$ cat config.mk
export PLATFORM = ihp-sg13g2
export DESIGN_NAME = arb_sched_flat
export DESIGN_NICKNAME = d
export VERILOG_FILES = /design/src/rtl/arb_sched_if.sv /design/src/rtl/arb_sched.sv /design/src/flat_wrapper.sv
export SDC_FILE = /design/constraint.sdc
export NUM_CORES = 1
export LEC_CHECK = 0
export ABC_AREA = 1
export BUFFER_PORTS_ARGS = -buffer_cell sg13g2_buf_2
export CAP_MARGIN = 30
export CORE_ASPECT_RATIO = 0.7
export CORE_MARGIN = 20
export CORE_UTILIZATION = 35
export CTS_CLUSTER_SIZE = 6
export DETAILED_ROUTE_END_ITERATION = 8
export SYNTH_ARGS = -nofsm -noshare
export SYNTH_HDL_FRONTEND = slang
export SYNTH_SLANG_ARGS = --single-unit
$ cat constraint.sdc
create_clock -name clk -period 1.7 [get_ports clk]
set_clock_uncertainty 0.05 [all_clocks]
set_input_delay 0.17 -clock clk [delete_from_list [all_inputs] [get_ports clk]]
set_output_delay 0.17 -clock clk [all_outputs]
set_load 0.02 [all_outputs]
$ cat src/rtl/arb_sched_if.sv
// Host update bus, adjacency-matrix write port, engine handshakes and run result
// of the arbitrage run sequencer, bundled as one interface.
interface arb_sched_if #(
  parameter int IDX_W    = 4,
  parameter int WEIGHT_W = 32
);
  logic                       go;
  logic                       upd_valid;
  logic                       upd_ready;
  logic        [IDX_W-1:0]    upd_row;
  logic        [IDX_W-1:0]    upd_col;
  logic signed [WEIGHT_W-1:0] upd_weight;
  logic                       adjmat_we;
  logic        [IDX_W-1:0]    adjmat_wr_row;
  logic        [IDX_W-1:0]    adjmat_wr_col;
  logic signed [WEIGHT_W-1:0] adjmat_wr_data;
  logic                       init_start;
  logic                       init_done;
  logic                       relax_start;
  logic                       relax_done;
  logic                       relax_changed;
  logic                       cycle_reset;
  logic                       cycle_done;
  logic                       cycle_found;
  logic                       busy;
  logic                       result_valid;
  logic                       result_cycle;
  logic                       result_err;
  logic        [IDX_W-1:0]    pass_count;

  modport master (
    output go, upd_valid, upd_row, upd_col, upd_weight,
           init_done, relax_done, relax_changed, cycle_done, cycle_found,
    input  upd_ready, adjmat_we, adjmat_wr_row, adjmat_wr_col, adjmat_wr_data,
           init_start, relax_start, cycle_reset, busy,
           result_valid, result_cycle, result_err, pass_count
  );

  modport slave (
    input  go, upd_valid, upd_row, upd_col, upd_weight,
           init_done, relax_done, relax_changed, cycle_done, cycle_found,
    output upd_ready, adjmat_we, adjmat_wr_row, adjmat_wr_col, adjmat_wr_data,
           init_start, relax_start, cycle_reset, busy,
           result_valid, result_cycle, result_err, pass_count
  );
endinterface

$ cat src/rtl/arb_sched.sv
// Bellman-Ford run sequencer: serialises host edge updates while idle, then drives
// init, up to NODES-1 relaxation passes and negative-cycle detection per go request.
module arb_sched #(
  parameter int NODES    = 16,
  parameter int IDX_W    = 4,
  parameter int WEIGHT_W = 32,
  parameter int TIMEOUT  = 4096
) (
  input  logic         clk,
  input  logic         reset_n,
  arb_sched_if.slave   bus
);

  typedef enum logic [2:0] {IDLE, WRITE, INIT, RELAX, DETECT, REPORT} state_t;

  localparam int               WD_W      = $clog2(TIMEOUT) + 1;
  localparam logic [IDX_W-1:0] LAST_PASS = IDX_W'(NODES - 1);
  localparam logic [WD_W-1:0]  WD_LAST   = WD_W'(TIMEOUT - 1);

  state_t                     state, state_next;
  logic                       pending;
  logic                       init_start_q;
  logic                       relax_start_q;
  logic        [IDX_W-1:0]    pass_cnt;
  logic        [IDX_W-1:0]    pass_inc;
  logic        [WD_W-1:0]     wd;
  logic                       timeout;
  logic                       abort;
  logic                       relax_again;
  logic                       accept;
  logic                       res_cycle;
  logic                       res_err;
  logic        [IDX_W-1:0]    res_pass;
  logic        [IDX_W-1:0]    row_q;
  logic        [IDX_W-1:0]    col_q;
  logic signed [WEIGHT_W-1:0] weight_q;

  assign accept   = (state == IDLE) && bus.upd_valid;
  assign pass_inc = pass_cnt + IDX_W'(1);
  assign timeout  = (state inside {INIT, RELAX, DETECT}) && (wd == WD_LAST);

  // A done pulse wins over a watchdog expiry landing in the same cycle.
  always_comb begin
    state_next  = state;
    relax_again = 1'b0;
    abort       = 1'b0;
    case (state)
      IDLE: begin
        if (bus.upd_valid)            state_next = WRITE;
        else if (bus.go || pending)   state_next = INIT;
      end
      WRITE:  state_next = IDLE;
      INIT: begin
        if (bus.init_done)            state_next = RELAX;
        else if (timeout) begin
          state_next = REPORT;
          abort      = 1'b1;
        end
      end
      RELAX: begin
        if (bus.relax_done) begin
          if (!bus.relax_changed || (pass_inc == LAST_PASS)) state_next = DETECT;
          else                                               relax_again = 1'b1;
        end else if (timeout) begin
          state_next = REPORT;
          abort      = 1'b1;
        end
      end
      DETECT: begin
        if (bus.cycle_done)           state_next = REPORT;
        else if (timeout) begin
          state_next = REPORT;
          abort      = 1'b1;
        end
      end
      REPORT:  state_next = IDLE;
      default: state_next = IDLE;
    endcase
  end

  always_ff @(posedge clk or negedge reset_n) begin
    if (!reset_n) begin
      state         <= IDLE;
      pending       <= 1'b0;
      init_start_q  <= 1'b0;
      relax_start_q <= 1'b0;
      pass_cnt      <= '0;
      wd            <= '0;
      res_cycle     <= 1'b0;
      res_err       <= 1'b0;
      res_pass      <= '0;
    end else begin
      state         <= state_next;
      init_start_q  <= (state == IDLE) && (state_next == INIT);
      relax_start_q <= ((state == INIT) && (state_next == RELAX)) || relax_again;

      // Every go before a run starts is absorbed by it; at most one rerun queues.
      if ((state == IDLE) && (state_next == INIT))      pending <= 1'b0;
      else if (bus.go && ((state != IDLE) || accept))   pending <= 1'b1;

      if (((state == IDLE) && (state_next == INIT)) ||
          ((state == INIT) && (state_next == RELAX)))    pass_cnt <= '0;
      else if ((state == RELAX) && bus.relax_done)      pass_cnt <= pass_inc;

      if ((state_next != state) || relax_again)         wd <= '0;
      else if (state inside {INIT, RELAX, DETECT})      wd <= wd + WD_W'(1);

      if ((state != REPORT) && (state_next == REPORT)) begin
        res_err   <= abort;
        res_cycle <= !abort && bus.cycle_found;
        res_pass  <= pass_cnt;
      end
    end
  end

  always_ff @(posedge clk) begin
    if (accept) begin
      row_q    <= bus.upd_row;
      col_q    <= bus.upd_col;
      weight_q <= bus.upd_weight;
    end
  end

  assign bus.upd_ready      = (state == IDLE);
  assign bus.adjmat_we      = (state == WRITE);
  assign bus.adjmat_wr_row  = (state == WRITE) ? row_q    : '0;
  assign bus.adjmat_wr_col  = (state == WRITE) ? col_q    : '0;
  assign bus.adjmat_wr_data = (state == WRITE) ? weight_q : '0;
  assign bus.init_start     = init_start_q;
  assign bus.relax_start    = relax_start_q;
  assign bus.cycle_reset    = (state != DETECT);
  assign bus.busy           = (state inside {INIT, RELAX, DETECT, REPORT});
  assign bus.result_valid   = (state == REPORT);
  assign bus.result_cycle   = res_cycle;
  assign bus.result_err     = res_err;
  assign bus.pass_count     = res_pass;

endmodule

$ cat src/flat_wrapper.sv
// flat-port wrapper written by rule: the top's interface ports become plain ports
module arb_sched_flat 
#(
  parameter int NODES    = 16,
  parameter int IDX_W    = 4,
  parameter int WEIGHT_W = 32,
  parameter int TIMEOUT  = 4096
)
  (clk, reset_n, bus_go, bus_upd_valid, bus_upd_row, bus_upd_col, bus_upd_weight, bus_init_done, bus_relax_done, bus_relax_changed, bus_cycle_done, bus_cycle_found, bus_upd_ready, bus_adjmat_we, bus_adjmat_wr_row, bus_adjmat_wr_col, bus_adjmat_wr_data, bus_init_start, bus_relax_start, bus_cycle_reset, bus_busy, bus_result_valid, bus_result_cycle, bus_result_err, bus_pass_count);
  arb_sched_if #(.IDX_W(IDX_W), .WEIGHT_W(WEIGHT_W)) bus_i ();
  input  logic clk;
  input  logic reset_n;
  input wire logic [$bits(bus_i.go)-1:0] bus_go;
  input wire logic [$bits(bus_i.upd_valid)-1:0] bus_upd_valid;
  input wire logic [$bits(bus_i.upd_row)-1:0] bus_upd_row;
  input wire logic [$bits(bus_i.upd_col)-1:0] bus_upd_col;
  input wire logic [$bits(bus_i.upd_weight)-1:0] bus_upd_weight;
  input wire logic [$bits(bus_i.init_done)-1:0] bus_init_done;
  input wire logic [$bits(bus_i.relax_done)-1:0] bus_relax_done;
  input wire logic [$bits(bus_i.relax_changed)-1:0] bus_relax_changed;
  input wire logic [$bits(bus_i.cycle_done)-1:0] bus_cycle_done;
  input wire logic [$bits(bus_i.cycle_found)-1:0] bus_cycle_found;
  output wire logic [$bits(bus_i.upd_ready)-1:0] bus_upd_ready;
  output wire logic [$bits(bus_i.adjmat_we)-1:0] bus_adjmat_we;
  output wire logic [$bits(bus_i.adjmat_wr_row)-1:0] bus_adjmat_wr_row;
  output wire logic [$bits(bus_i.adjmat_wr_col)-1:0] bus_adjmat_wr_col;
  output wire logic [$bits(bus_i.adjmat_wr_data)-1:0] bus_adjmat_wr_data;
  output wire logic [$bits(bus_i.init_start)-1:0] bus_init_start;
  output wire logic [$bits(bus_i.relax_start)-1:0] bus_relax_start;
  output wire logic [$bits(bus_i.cycle_reset)-1:0] bus_cycle_reset;
  output wire logic [$bits(bus_i.busy)-1:0] bus_busy;
  output wire logic [$bits(bus_i.result_valid)-1:0] bus_result_valid;
  output wire logic [$bits(bus_i.result_cycle)-1:0] bus_result_cycle;
  output wire logic [$bits(bus_i.result_err)-1:0] bus_result_err;
  output wire logic [$bits(bus_i.pass_count)-1:0] bus_pass_count;
  assign bus_i.go = bus_go;
  assign bus_i.upd_valid = bus_upd_valid;
  assign bus_i.upd_row = bus_upd_row;
  assign bus_i.upd_col = bus_upd_col;
  assign bus_i.upd_weight = bus_upd_weight;
  assign bus_i.init_done = bus_init_done;
  assign bus_i.relax_done = bus_relax_done;
  assign bus_i.relax_changed = bus_relax_changed;
  assign bus_i.cycle_done = bus_cycle_done;
  assign bus_i.cycle_found = bus_cycle_found;
  assign bus_upd_ready = bus_i.upd_ready;
  assign bus_adjmat_we = bus_i.adjmat_we;
  assign bus_adjmat_wr_row = bus_i.adjmat_wr_row;
  assign bus_adjmat_wr_col = bus_i.adjmat_wr_col;
  assign bus_adjmat_wr_data = bus_i.adjmat_wr_data;
  assign bus_init_start = bus_i.init_start;
  assign bus_relax_start = bus_i.relax_start;
  assign bus_cycle_reset = bus_i.cycle_reset;
  assign bus_busy = bus_i.busy;
  assign bus_result_valid = bus_i.result_valid;
  assign bus_result_cycle = bus_i.result_cycle;
  assign bus_result_err = bus_i.result_err;
  assign bus_pass_count = bus_i.pass_count;
  arb_sched #(.NODES(NODES), .IDX_W(IDX_W), .WEIGHT_W(WEIGHT_W), .TIMEOUT(TIMEOUT)) u_core (.clk(clk), .reset_n(reset_n), .bus(bus_i));
endmodule
==> impl_results.md, run 1 <==
* Number of placement rows at 28
* Min Tclk post-route at 1.55 ns
* Clock root buffer: buf_8
* Die height at 149 microns
* Power share of the combinational group at 28.4%
* Post-synth top area share at 57.1%
* Total power at 0.00734 W
* Reg-to-reg startpoint: u_core.wd[0]
* Post-Syn Area at 0.00591 sq mm
* Final worst-path cycle share at 90.9%
* Detailed Route Iter0 Violations at 86
* Outcome: complete, but fails checks
* Gr ovfl total at 0
* P_int at 0.00554 W
* Sink Count at 69
* Overall routing resource usage at 5.50%
* Avg Inst Size Synth at 19.3 sq um
* Residual DRC count at 0
* Routed wl Metal3 at 5.15 mm
* WL Metal2 at 6.38 mm
* CP required at 1.48 ns
* Synthesized flop and latch total at 69
* Final HPWL DP at 9.43 mm
* CP Max Fanout at 8
* Worst path max stage delay at 0.21 ns
* Clk buf depth at 2
* Post-DRT Antenna Nets at 0
* Syn Inst Count at 307
* WP depth at 8
* Vias at 2486
* Setup crit start kind: register
* Share of layout cells above drive strength 1 at 30.5%
* Area grow syn2layout at 38.5%
* Peak supply drop at 9.83 mV
* Synthesis Warnings at 1
* CP arrival at 1.33 ns
* Setup violations, final at 0
* LEAKAGE at 570 nW
* Drt first pass iters at 4
* CP bufs+invs at 5
* Htree depth at 4
* Main synth FF type: dfrbpq_1
* Worst-Margin Slew at 0.233 ns
* R2r worst-path depth at 13
* N_taps at 0
* Core area at 0.0164 sq mm
* Leading area contributor after synthesis: dfrbpq_1
* Worst setup path end: bus_adjmat_wr_data[4]
* GP Congestion at 0.561
* Metal4 wire len at 121 microns
* Sequential Power Share at 44.5%
* Top Family by Delay on Critical Path: buffers and inverters
* # IOs at 102
* Vias in the first global route at 2740
* Final setup margin at 0.154 ns
* Die area at 0.0291 sq mm
* Failing checks: max-fanout violations
* Switch share at 24.5%
* Max-fanout violation count at 1
* Rel. slew slack at 90.7%
* IO buf count at 101
* Final Hold Viols at 0
* PwrDens at 895 mW/mm^2
* TNS Setup at 0 ns
* Initial core utilization at 36.0%
* Initial antenna violation count at 0
* Final #Nets at 539
* Worst-Skew Late Latency at 0.29 ns
* Setup repair after global routing missed its margin: no
* First-pass GRT wire length at 17.7 mm
* Critical path type: reg2out
* Antenna Cells at 0
* Dominant cells by area after synthesis: dfrbpq_1 57%, mux2_1 12%, nor2b_1 6.4%
* Via-to-Cell Ratio at 4.98
* Crit-path cells: inv_1, nand2_1, nor2_1, inv_2, buf_4, buf_1, nor2b_1, buf_2
* Place WS at 0.0186 ns
* Worst-path clk slew at 0.03 ns
* Num CTS Buffers at 17
* Die Width at 195 microns
* Max Freq at 647 MHz
* Top Layer Used: Metal4
* Fillers at 947
* P_sw at 0.00180 W
* WL final at 11.6 mm
* CTS tree: built
* R2R Path End: u_core.bus.pass_count[2]
* Slew Viols, Final at 0
* Flop-to-flop setup slack at 0.16 ns
* MaxCap Viol Count at 0
* Pin count of the biggest net entering global routing at 17
* CP max-delay cell: dfrbpq_1
* CP startpoint: u_core.state[1]
* Worst hold path type: in2reg
* Post-synth cell types at 28
* Register area share after synthesis at 57.1%
* Crit path capture type: output pin
* Power share of the clock group at 27.2%
* Routed WL per cell at 23.3 microns
cell families after synthesis:
group	share of synthesized area, %
other	0.123
AOI/OAI and AO/OA	2.06
xor gates and xnor gates	2.21
buffers and inverters	4.02
muxes	12.3
DFF	57.1
and+or+nand+nor	22.2
per-stage QoR:
step	hold WS, ns	instances	cell area, sq um	utilization (%)
after global routing	0.00126	499	8190	49.9
after global placement	0.230	461	7220	44.0
after detailed placement	0.233	461	7220	44.0
final	0.0223	499	8190	49.9
after floorplan	0.217	346	6200	-
after CTS	0.0000494	491	8070	49.1
area by class of cell:
cell class	instances	area (sq um)	share of cell area (%)
Inverter	23	129	1.57
Sequential cell	69	3380	41.3
Clock buffer	17	749	9.15
Clock inverter	11	59.9	0.731
Tie cell	40	290	3.54
Timing Repair Buffer	136	1290	15.7
Multi-Input combinational cell	203	2290	28.0
power groups by stage:
stage	sequential (W)	combinational, W	clock [W]
2_1_floorplan	0.00326	0.00136	0
3_3_place_gp	0.00327	0.00203	0
3_5_place_dp	0.00329	0.00205	0
4_1_cts	0.00327	0.00206	0.00204
5_1_grt	0.00332	0.00225	0.00210
6_report	0.00326	0.00208	0.00199
how the worst min path moves through the flow:
stage	from	endpoint	slack (ns)	cells after the start
floorplan	reset_n	u_core.bus.init_start	0.22	0
global placement	u_core.bus.pass_count[1]	u_core.bus.pass_count[1]	0.23	2
detailed placement	u_core.bus.pass_count[0]	u_core.bus.pass_count[0]	0.23	2
CTS	bus_upd_weight[3]	u_core.weight_q[3]	0.00005	2
global route	bus_upd_weight[1]	u_core.weight_q[1]	0.001	2
finish	bus_upd_weight[26]	u_core.weight_q[26]	0.02	2
synth_stat cells (2+ instances only):
master and n:
nand2b_1 5, nor3_1 11, nand2_1 33, nand2_2 3, nor4_1 2, nor2_2 3, nor2_1 18, xor2_1 2
nor3_2 14, buf_4 2, nor2b_1 42, dfrbpq_1 69, xnor2_1 7, a21oi_1 5, nand3_1 5, o21ai_1 7
buf_1 8, mux2_1 40, inv_1 22
metal layers:
metal / vias up / GRT usage [%]
Metal4: 0 / 0
Metal5: - / 0
Metal1: 1395 / -
Metal2: 1073 / 13.5
Metal3: 18 / 9.05
repair_timing:
item / 4_1_cts / 5_1_grt
setup endpoints to repair: 8 / 30
hold buffers: 2 / 4
setup buffers: 0 / 4
pin swaps: 0 / 2
endpoints found under the hold margin: 2 / 4
resized for setup: 1 / 3
flip-flops by register name (all words and copies together), names as in the netlist, 3 cells and up:
name and count:
u_core.weight_q 32, u_core.wd 13, u_core.bus.pass_count 4, u_core.col_q 4
u_core.pass_cnt 4, u_core.row_q 4, u_core.state 3
placed cells by master (no fill, tap or decap), types with 2 or more instances in the layout:
cell type / count
dfrbpq_1: 69
nor3_1: 11
nor4_1: 2
dlygate4sd3_1: 6
inv_2: 2
nor2_2: 3
buf_1: 19
buf_16: 16
nand3_1: 5
o21ai_1: 7
nand2b_1: 5
nor2b_1: 42
xnor2_1: 7
tiehi: 40
buf_2: 104
inv_1: 32
nand2_1: 32
a21oi_1: 5
mux2_1: 40
nor2_1: 18
buf_8: 2
xor2_1: 2
nor3_2: 14
buf_4: 6
nand2_2: 4
(Power assumes the default switching activity.)
==> inputs of run 2 (changes only) <==
- ABC_AREA: 1 -> not set
- CTS_BUF_LIST: not set -> sg13g2_buf_16
- SETUP_SLACK_MARGIN: not set -> 0.2
==> impl_results.md, run 2 <==
* Synthesized flop and latch total at 69 (unchanged)
* CP required at 1.75 ns (was 1.48 ns)
* CP bufs+invs at 3 (was 5)
* P_sw at 0.00177 W (was 0.00180 W)
* Antenna Cells at 0 (unchanged)
* Failing checks: max-fanout violations (unchanged)
* Most common cell on crit path: buf_2
* Final #Nets at 525 (was 539)
* Max Freq at 694 MHz (was 647 MHz)
* Htree depth at 4 (unchanged)
* Worst hold path type: in2reg (unchanged)
* Post-Syn Area at 0.00589 sq mm (was 0.00591 sq mm)
* Num CTS Buffers at 17 (unchanged)
* Rel. slew slack at 91.8% (was 90.7%)
* Drt first pass iters at 4 (unchanged)
* Worst-Margin Slew at 0.205 ns (was 0.233 ns)
* Final worst-path cycle share at 84.7% (was 90.9%)
* Share of layout cells above drive strength 1 at 30.9% (was 30.5%)
* Area grow syn2layout at 39.2% (was 38.5%)
* Syn Inst Count at 296 (was 307)
* CTS tree: built (unchanged)
* WHS at 0.100 ns (was 0.0223 ns)
* LEAKAGE at 533 nW (was 570 nW)
* Die area at 0.0290 sq mm (was 0.0291 sq mm)
* Via-to-Cell Ratio at 5.25 (was 4.98)
* Clk buf depth at 2 (unchanged)
* WL final at 11.9 mm (was 11.6 mm)
* Number of hold buffers added after CTS at 0 (was 2)
* Main synth FF type: dfrbpq_1 (unchanged)
* Worst-Skew Late Latency at 0.21 ns (was 0.29 ns)
* Vias in the first global route at 2756 (was 2740)
* Final Core Density at 51.9% (was 49.9%)
* Number of placement rows at 27 (was 28)
* Post-synth cell types at 25 (was 28)
* CP Max Fanout at 6 (was 8)
* Sink Count at 69 (unchanged)
* Vias at 2548 (was 2486)
* GP Congestion at 0.549 (was 0.561)
* Most flop-heavy register: u_core.weight_q (unchanged)
* PwrDens at 883 mW/mm^2 (was 895 mW/mm^2)
* Crit-path cells: nand4_1, nor4_2, buf_2, buf_1, nor2_1, a221oi_1, buf_2, mux2_1 (was inv_1, nand2_1, nor2_1, inv_2, buf_4, buf_1, nor2b_1, buf_2)
* CP arrival at 1.49 ns (was 1.33 ns)
* Most frequent cells in the layout: 110 x buf_2, 62 x dfrbpq_1, 47 x and2_1 (was 104 x buf_2, 69 x dfrbpq_1, 42 x nor2b_1)
* Top Family by Delay on Critical Path: simple AND/OR/NAND/NOR gates (was buffers and inverters)
* Leading area contributor after synthesis: dfrbpq_1 (unchanged)
* Sequential Power Share at 44.6% (was 44.5%)
* Detailed Route Iter0 Violations at 88 (was 86)
* Final HPWL DP at 9.42 mm (was 9.43 mm)
* Pin count of the biggest net entering global routing at 17 (unchanged)
* Setup crit start kind: register (unchanged)
* Critical path type: reg2reg (was reg2out)
* Power share of the combinational group at 27.1% (was 28.4%)
* Switch share at 24.5% (about the same)
* Placed cell areas at 0.00720 sq mm (was 0.00722 sq mm)
* Crit path capture type: register (was output pin)
* TNS Setup at 0 ns (unchanged)
* Post-synth top cells: 69 x dfrbpq_1, 48 x and2_1, 45 x mux2_1 (was 69 x dfrbpq_1, 42 x nor2b_1, 40 x mux2_1)
* CP max-delay cell: dfrbpq_2 (was dfrbpq_1)
* Synthesis Warnings at 1 (unchanged)
* Setup violations, final at 0 (unchanged)
* # IOs at 102 (unchanged)
* Routed WL per cell at 24.5 microns (was 23.3 microns)
* Initial core utilization at 37.3% (was 36.0%)
* IO buf count at 101 (unchanged)
* Initial antenna violation count at 0 (unchanged)
* Final Hold Viols at 0 (unchanged)
* Power share of the clock group at 28.3% (was 27.2%)
* First-pass GRT wire length at 17.9 mm (was 17.7 mm)
* Overall routing resource usage at 5.58% (was 5.50%)
* Gr ovfl total at 0 (unchanged)
* Setup repair after global routing missed its margin: yes (was no)
* Core area at 0.0158 sq mm (was 0.0164 sq mm)
* Die height at 149 microns (about the same)
* Residual DRC count at 0 (unchanged)
* Max-fanout violation count at 1 (unchanged)
* Largest regs: u_core.weight_q (32), u_core.wd (13) (unchanged)
* MaxCap Viol Count at 0 (unchanged)
* Max FFs per register at 32 (unchanged)
* Placed instance count at 448 (was 461)
* Slew Viols, Final at 0 (unchanged)
* Post-synth top area share at 57.4% (was 57.1%)
* Die Width at 195 microns (about the same)
* Outcome: complete, but fails checks (unchanged)
* Worst path max stage delay at 0.20 ns (was 0.21 ns)
* Most common cell in the netlist: dfrbpq_1 (unchanged)
* Post-route cell area at 0.00819 sq mm (unchanged)
* N_taps at 0 (unchanged)
* Final instance count without filler cells at 485 (was 499)
* Most common cell after layout, fill and taps aside: buf_2 (unchanged)
* Worst-path clk slew at 0.02 ns (was 0.03 ns)
* Avg Inst Size Synth at 19.9 sq um (was 19.3 sq um)
* Register area share after synthesis at 57.4% (was 57.1%)
* Peak supply drop at 14.9 mV (was 9.83 mV)
* P_int at 0.00547 W (was 0.00554 W)
* Clock root buffer: buf_16 (was buf_8)
* Dominant cells by area after synthesis: dfrbpq_1 57%, mux2_1 14%, and2_1 7.4% (was dfrbpq_1 57%, mux2_1 12%, nor2b_1 6.4%)
* Min Tclk post-route at 1.44 ns (was 1.55 ns)
* Post-DRT Antenna Nets at 0 (unchanged)
[run 2: worst reg2reg max path: cells and delay by family (launching register included)]
family | cells | stage delay (ns)
AND/OR/NAND/NOR | 3 | 0.42
buffers and inverters | 3 | 0.40
flip-flops | 1 | 0.20
multiplexers | 1 | 0.17
AO/OA/AOI/OAI | 1 | 0.09
[run 2: logic make-up (layout without fill, tap and decap cells)]
logic type | Yosys count | in the layout | share of synthesized area (%)
other | 1 | 40 | 0.123
flip-flops | 69 | 69 | 57.4
multiplexers | 45 | 45 | 13.9
buffers and inverters | 22 | 172 | 2.81
AND/OR/NAND/NOR | 120 | 120 | 17.9
XOR/XNOR | 16 | 16 | 3.95
AO/OA/AOI/OAI | 23 | 23 | 3.95
[run 2: what timing repair did]
item / 4_1_cts / 5_1_grt
pin swaps: 1 / 10
gates resized for setup: 5 / 18
setup endpoints to repair: 72 / 48
setup buffers: 1 / 8
[run 2: path summary, 6_finish.rpt]
kind / start / to / slack [ns] / depth (start not counted)
max reg2reg: u_core.wd[8] / u_core.bus.pass_count[0] / 0.26 / 8
min reg2reg: u_core.bus.result_err / u_core.bus.result_err / 0.26 / 2
min: bus_upd_weight[9] / u_core.weight_q[9] / 0.10 / 2
max: u_core.wd[8] / u_core.bus.pass_count[0] / 0.26 / 8
max in group asynchronous: reset_n / u_core.pass_cnt[1] / 1.01 / 3
min in group asynchronous: reset_n / u_core.wd[3] / 0.14 / 1
[run 2: routing by layer]
metal   track usage (%)  wire (microns)  vias up
Metal1                -               -     1385
Metal2             13.4            6340     1145
Metal3             9.40            5490       18
Metal4                0              70        0
Metal5                0               0        -
[run 2: per-stage QoR]
step / total power (W) / setup WS (ns)
floorplan: 0.00443 / 0.260
global placement: 0.00510 / 0.160
detailed placement: 0.00513 / 0.138
CTS: 0.00722 / 0.207
global route: 0.00756 / 0.174
finish: 0.00724 / 0.260
[run 2: power groups by stage]
stage / clock network [W] / logic (W) / registers [W]
finish: 0.00205 / 0.00196 / 0.00323
floorplan: 0 / 0.00125 / 0.00318
global route: 0.00214 / 0.00214 / 0.00328
detailed placement: 0 / 0.00188 / 0.00325
global placement: 0 / 0.00187 / 0.00323
CTS: 0.00208 / 0.00191 / 0.00323
[run 2: layout make-up]
type / instances / area (sq um)
Clock buffer: 17 / 771
Clock inverter: 11 / 59.9
Fill cell: 890 / 7580
Inverter: 8 / 45.4
Multi-Input combinational cell: 204 / 2370
Sequential cell: 69 / 3390
Tie cell: 40 / 290
Timing Repair Buffer: 136 / 1260
==> inputs of run 3 (changes only) <==
- clock period: 1.7 -> 1.2 ns (I/O delays scaled with it)
==> impl_results.md, run 3 (synthesized netlist as in run 2, its figures left out) <==
* Area grow syn2layout at 55.1% (was 39.2%)
* Slew Viols, Final at 0 (unchanged)
* Die area at 0.0290 sq mm (unchanged)
* Final worst-path cycle share at 117% (was 84.7%)
* Critical path type: reg2reg (unchanged)
* Initial antenna violation count at 0 (unchanged)
* Num CTS Buffers at 17 (unchanged)
* Peak supply drop at 11.2 mV (was 14.9 mV)
* LEAKAGE at 500 nW (was 533 nW)
* Most frequent cells in the layout: 93 x buf_2, 64 x dfrbpq_1, 53 x buf_1 (was 110 x buf_2, 62 x dfrbpq_1, 47 x and2_1)
* Number of hold buffers added after CTS at 0 (unchanged)
* CP required at 1.24 ns (was 1.75 ns)
* MaxCap Viol Count at 0 (unchanged)
* Vias in the first global route at 2785 (was 2756)
* Most common cell on crit path: buf_2 (unchanged)
* Largest regs: u_core.weight_q (32), u_core.wd (13) (unchanged)
* Max FFs per register at 32 (unchanged)
* Worst hold path type: in2reg (unchanged)
* WL final at 12.5 mm (was 11.9 mm)
* CP arrival at 1.44 ns (was 1.49 ns)
* Vias at 2652 (was 2548)
* Post-route cell area at 0.00913 sq mm (was 0.00819 sq mm)
* Overall routing resource usage at 5.77% (was 5.58%)
* Die height at 149 microns (unchanged)
* Clk buf depth at 2 (unchanged)
* Die Width at 195 microns (unchanged)
* Setup crit start kind: register (unchanged)
* Number of placement rows at 27 (unchanged)
* Setup violations, final at 41 (was 0)
* Pin count of the biggest net entering global routing at 17 (unchanged)
* Htree depth at 4 (unchanged)
* Final HPWL DP at 9.69 mm (was 9.42 mm)
* Metal4 wire len at 99 microns (was 70 microns)
* Residual DRC count at 0 (unchanged)
* Post-DRT Antenna Nets at 0 (unchanged)
* Max Freq at 714 MHz (was 694 MHz)
* # IOs at 102 (unchanged)
* Via-to-Cell Ratio at 4.97 (was 5.25)
* Gr ovfl total at 0 (unchanged)
* First-pass GRT wire length at 18.6 mm (was 17.9 mm)
* Initial core utilization at 37.3% (unchanged)
* Final Hold Viols at 0 (unchanged)
* Hold depth at 2 (unchanged)
* Min Tclk post-route at 1.40 ns (was 1.44 ns)
* Placed cell areas at 0.00764 sq mm (was 0.00720 sq mm)
* Worst path max stage delay at 0.18 ns (was 0.20 ns)
* CTS tree: built (unchanged)
* Share of layout cells above drive strength 1 at 33.0% (was 30.9%)
* Core area at 0.0158 sq mm (unchanged)
* Final #Nets at 574 (was 525)
* Max-fanout violation count at 1 (unchanged)
* Final Core Density at 57.9% (was 51.9%)
* Reg-to-reg startpoint: u_core.wd[3] (was u_core.wd[8])
* WHS at 0.0460 ns (was 0.100 ns)
* Worst Hold Endpoint: u_core.weight_q[17] (was u_core.weight_q[9])
* Worst-Skew Late Latency at 0.21 ns (about the same)
* Antenna Cells at 0 (unchanged)
* Setup repair after global routing missed its margin: yes (unchanged)
* Most flop-heavy register: u_core.weight_q (unchanged)
* Sink Count at 69 (unchanged)
* Routed WL per cell at 23.3 microns (was 24.5 microns)
* PwrDens at 1230 mW/mm^2 (was 883 mW/mm^2)
* Place WS at -0.207 ns (was 0.138 ns)
* Crit path capture type: register (unchanged)
* CP max-delay cell: dfrbpq_1 (was dfrbpq_2)
* Failing checks: max-fanout violations, negative setup slack (was max-fanout violations)
* Rel. slew slack at 91.3% (was 91.8%)
* Most common cell after layout, fill and taps aside: buf_2 (unchanged)
* Crit-path cells: nand4_1, buf_2, nor4_2, buf_2, a221oi_1, and4_1, o21ai_1, buf_4, nor2_1 (was nand4_1, nor4_2, buf_2, buf_1, nor2_1, a221oi_1, buf_2, mux2_1)
* Flop-to-flop setup slack at -0.20 ns (was 0.26 ns)
* R2r worst-path depth at 9 (was 8)
* WL Metal2 at 7.05 mm (was 6.34 mm)
* N_taps at 0 (unchanged)
* IO buf count at 101 (unchanged)
* TNS Setup at -4.35 ns (was 0 ns)
* GP Congestion at 0.540 (was 0.549)
* Routed wl Metal3 at 5.32 mm (was 5.49 mm)
* Min-delay src: bus_upd_weight[17] (was bus_upd_weight[9])
* Worst-Margin Slew at 0.218 ns (was 0.205 ns)
* Final setup margin at -0.200 ns (was 0.260 ns)
* Drt first pass iters at 4 (unchanged)
* Clock root buffer: buf_16 (unchanged)
* Worst-path clk slew at 0.02 ns (about the same)
* Outcome: complete, but fails checks (unchanged)
* R2R Path End: u_core.wd[5] (was u_core.bus.pass_count[0])
* CP Max Fanout at 8 (was 6)
* Detailed Route Iter0 Violations at 92 (was 88)
[run 3: cell count changes in the layout (fill, tap and decap cells not counted), moves of 10 or more]
cell	previous run	this run
buf_1	19	53
buf_2	110	93
buf_8	3	33
nor2_1	25	15
nor2_2	2	12
[run 3: per-stage QoR]
step / cells / power (W)
after floorplan: 335 / 0.00636
after global placement: 491 / 0.00754
after detailed placement: 491 / 0.00758
after CTS: 526 / 0.0107
after global routing: 534 / 0.0117
final: 534 / 0.0112
[run 3: final cells by class]
| type | count | area [sq um] |
|---|---|---|
| tie cells | 40 | 290 |
| repair buffers | 185 | 2160 |
| clock buffers | 17 | 771 |
| flip-flops and latches | 69 | 3390 |
| fillers | 825 | 6650 |
| multi-input cells | 204 | 2420 |
| inverters | 8 | 45.4 |
| clock inverters | 11 | 59.9 |
[run 3: worst max-delay path by stage]
| stage | startpoint | to | slack (ns) | depth (start not counted) |
|---|---|---|---|---|
| after global routing | u_core.wd[3] | u_core.wd[5] | -0.29 | 9 |
| after global placement | u_core.wd[7] | u_core.wd[0] | -0.19 | 8 |
| after detailed placement | u_core.wd[6] | u_core.wd[0] | -0.21 | 8 |
| after CTS | u_core.wd[6] | u_core.wd[0] | -0.19 | 8 |
| after floorplan | u_core.wd[7] | u_core.bus.pass_count[0] | -0.20 | 7 |
| final | u_core.wd[3] | u_core.wd[5] | -0.20 | 9 |
[run 3: what timing repair did]
item                                    4_1_cts  5_1_grt
cloned                                        0        0
endpoints found under the setup margin      111      111
setup buffers                                 7        8
resized for setup                            17       38
pin swaps                                     2       15
[run 3: layer usage]
layer / up-vias / part of all wire [%] / track usage (%)
Metal2: 1151 / 57 / 14.4
Metal3: 23 / 43 / 9.32
Metal5: - / 0 / 0
Metal1: 1478 / - / -
Metal4: 0 / 0.79 / 0
[run 3: power breakdown]
part / internal (W) / total (W) / switching, W
clock network: 0.00207 / 0.00289 / 0.000823
registers: 0.00428 / 0.00453 / 0.000257
logic: 0.00222 / 0.00382 / 0.00160
total: 0.00856 / 0.0112 / 0.00268
[run 3: worst max-delay path: cells and delay by family (launching register included)]
family | cells | cell delay (ns)
compound gates | 2 | 0.21
flops | 1 | 0.18
buf+inv | 3 | 0.42
simple gates | 4 | 0.43
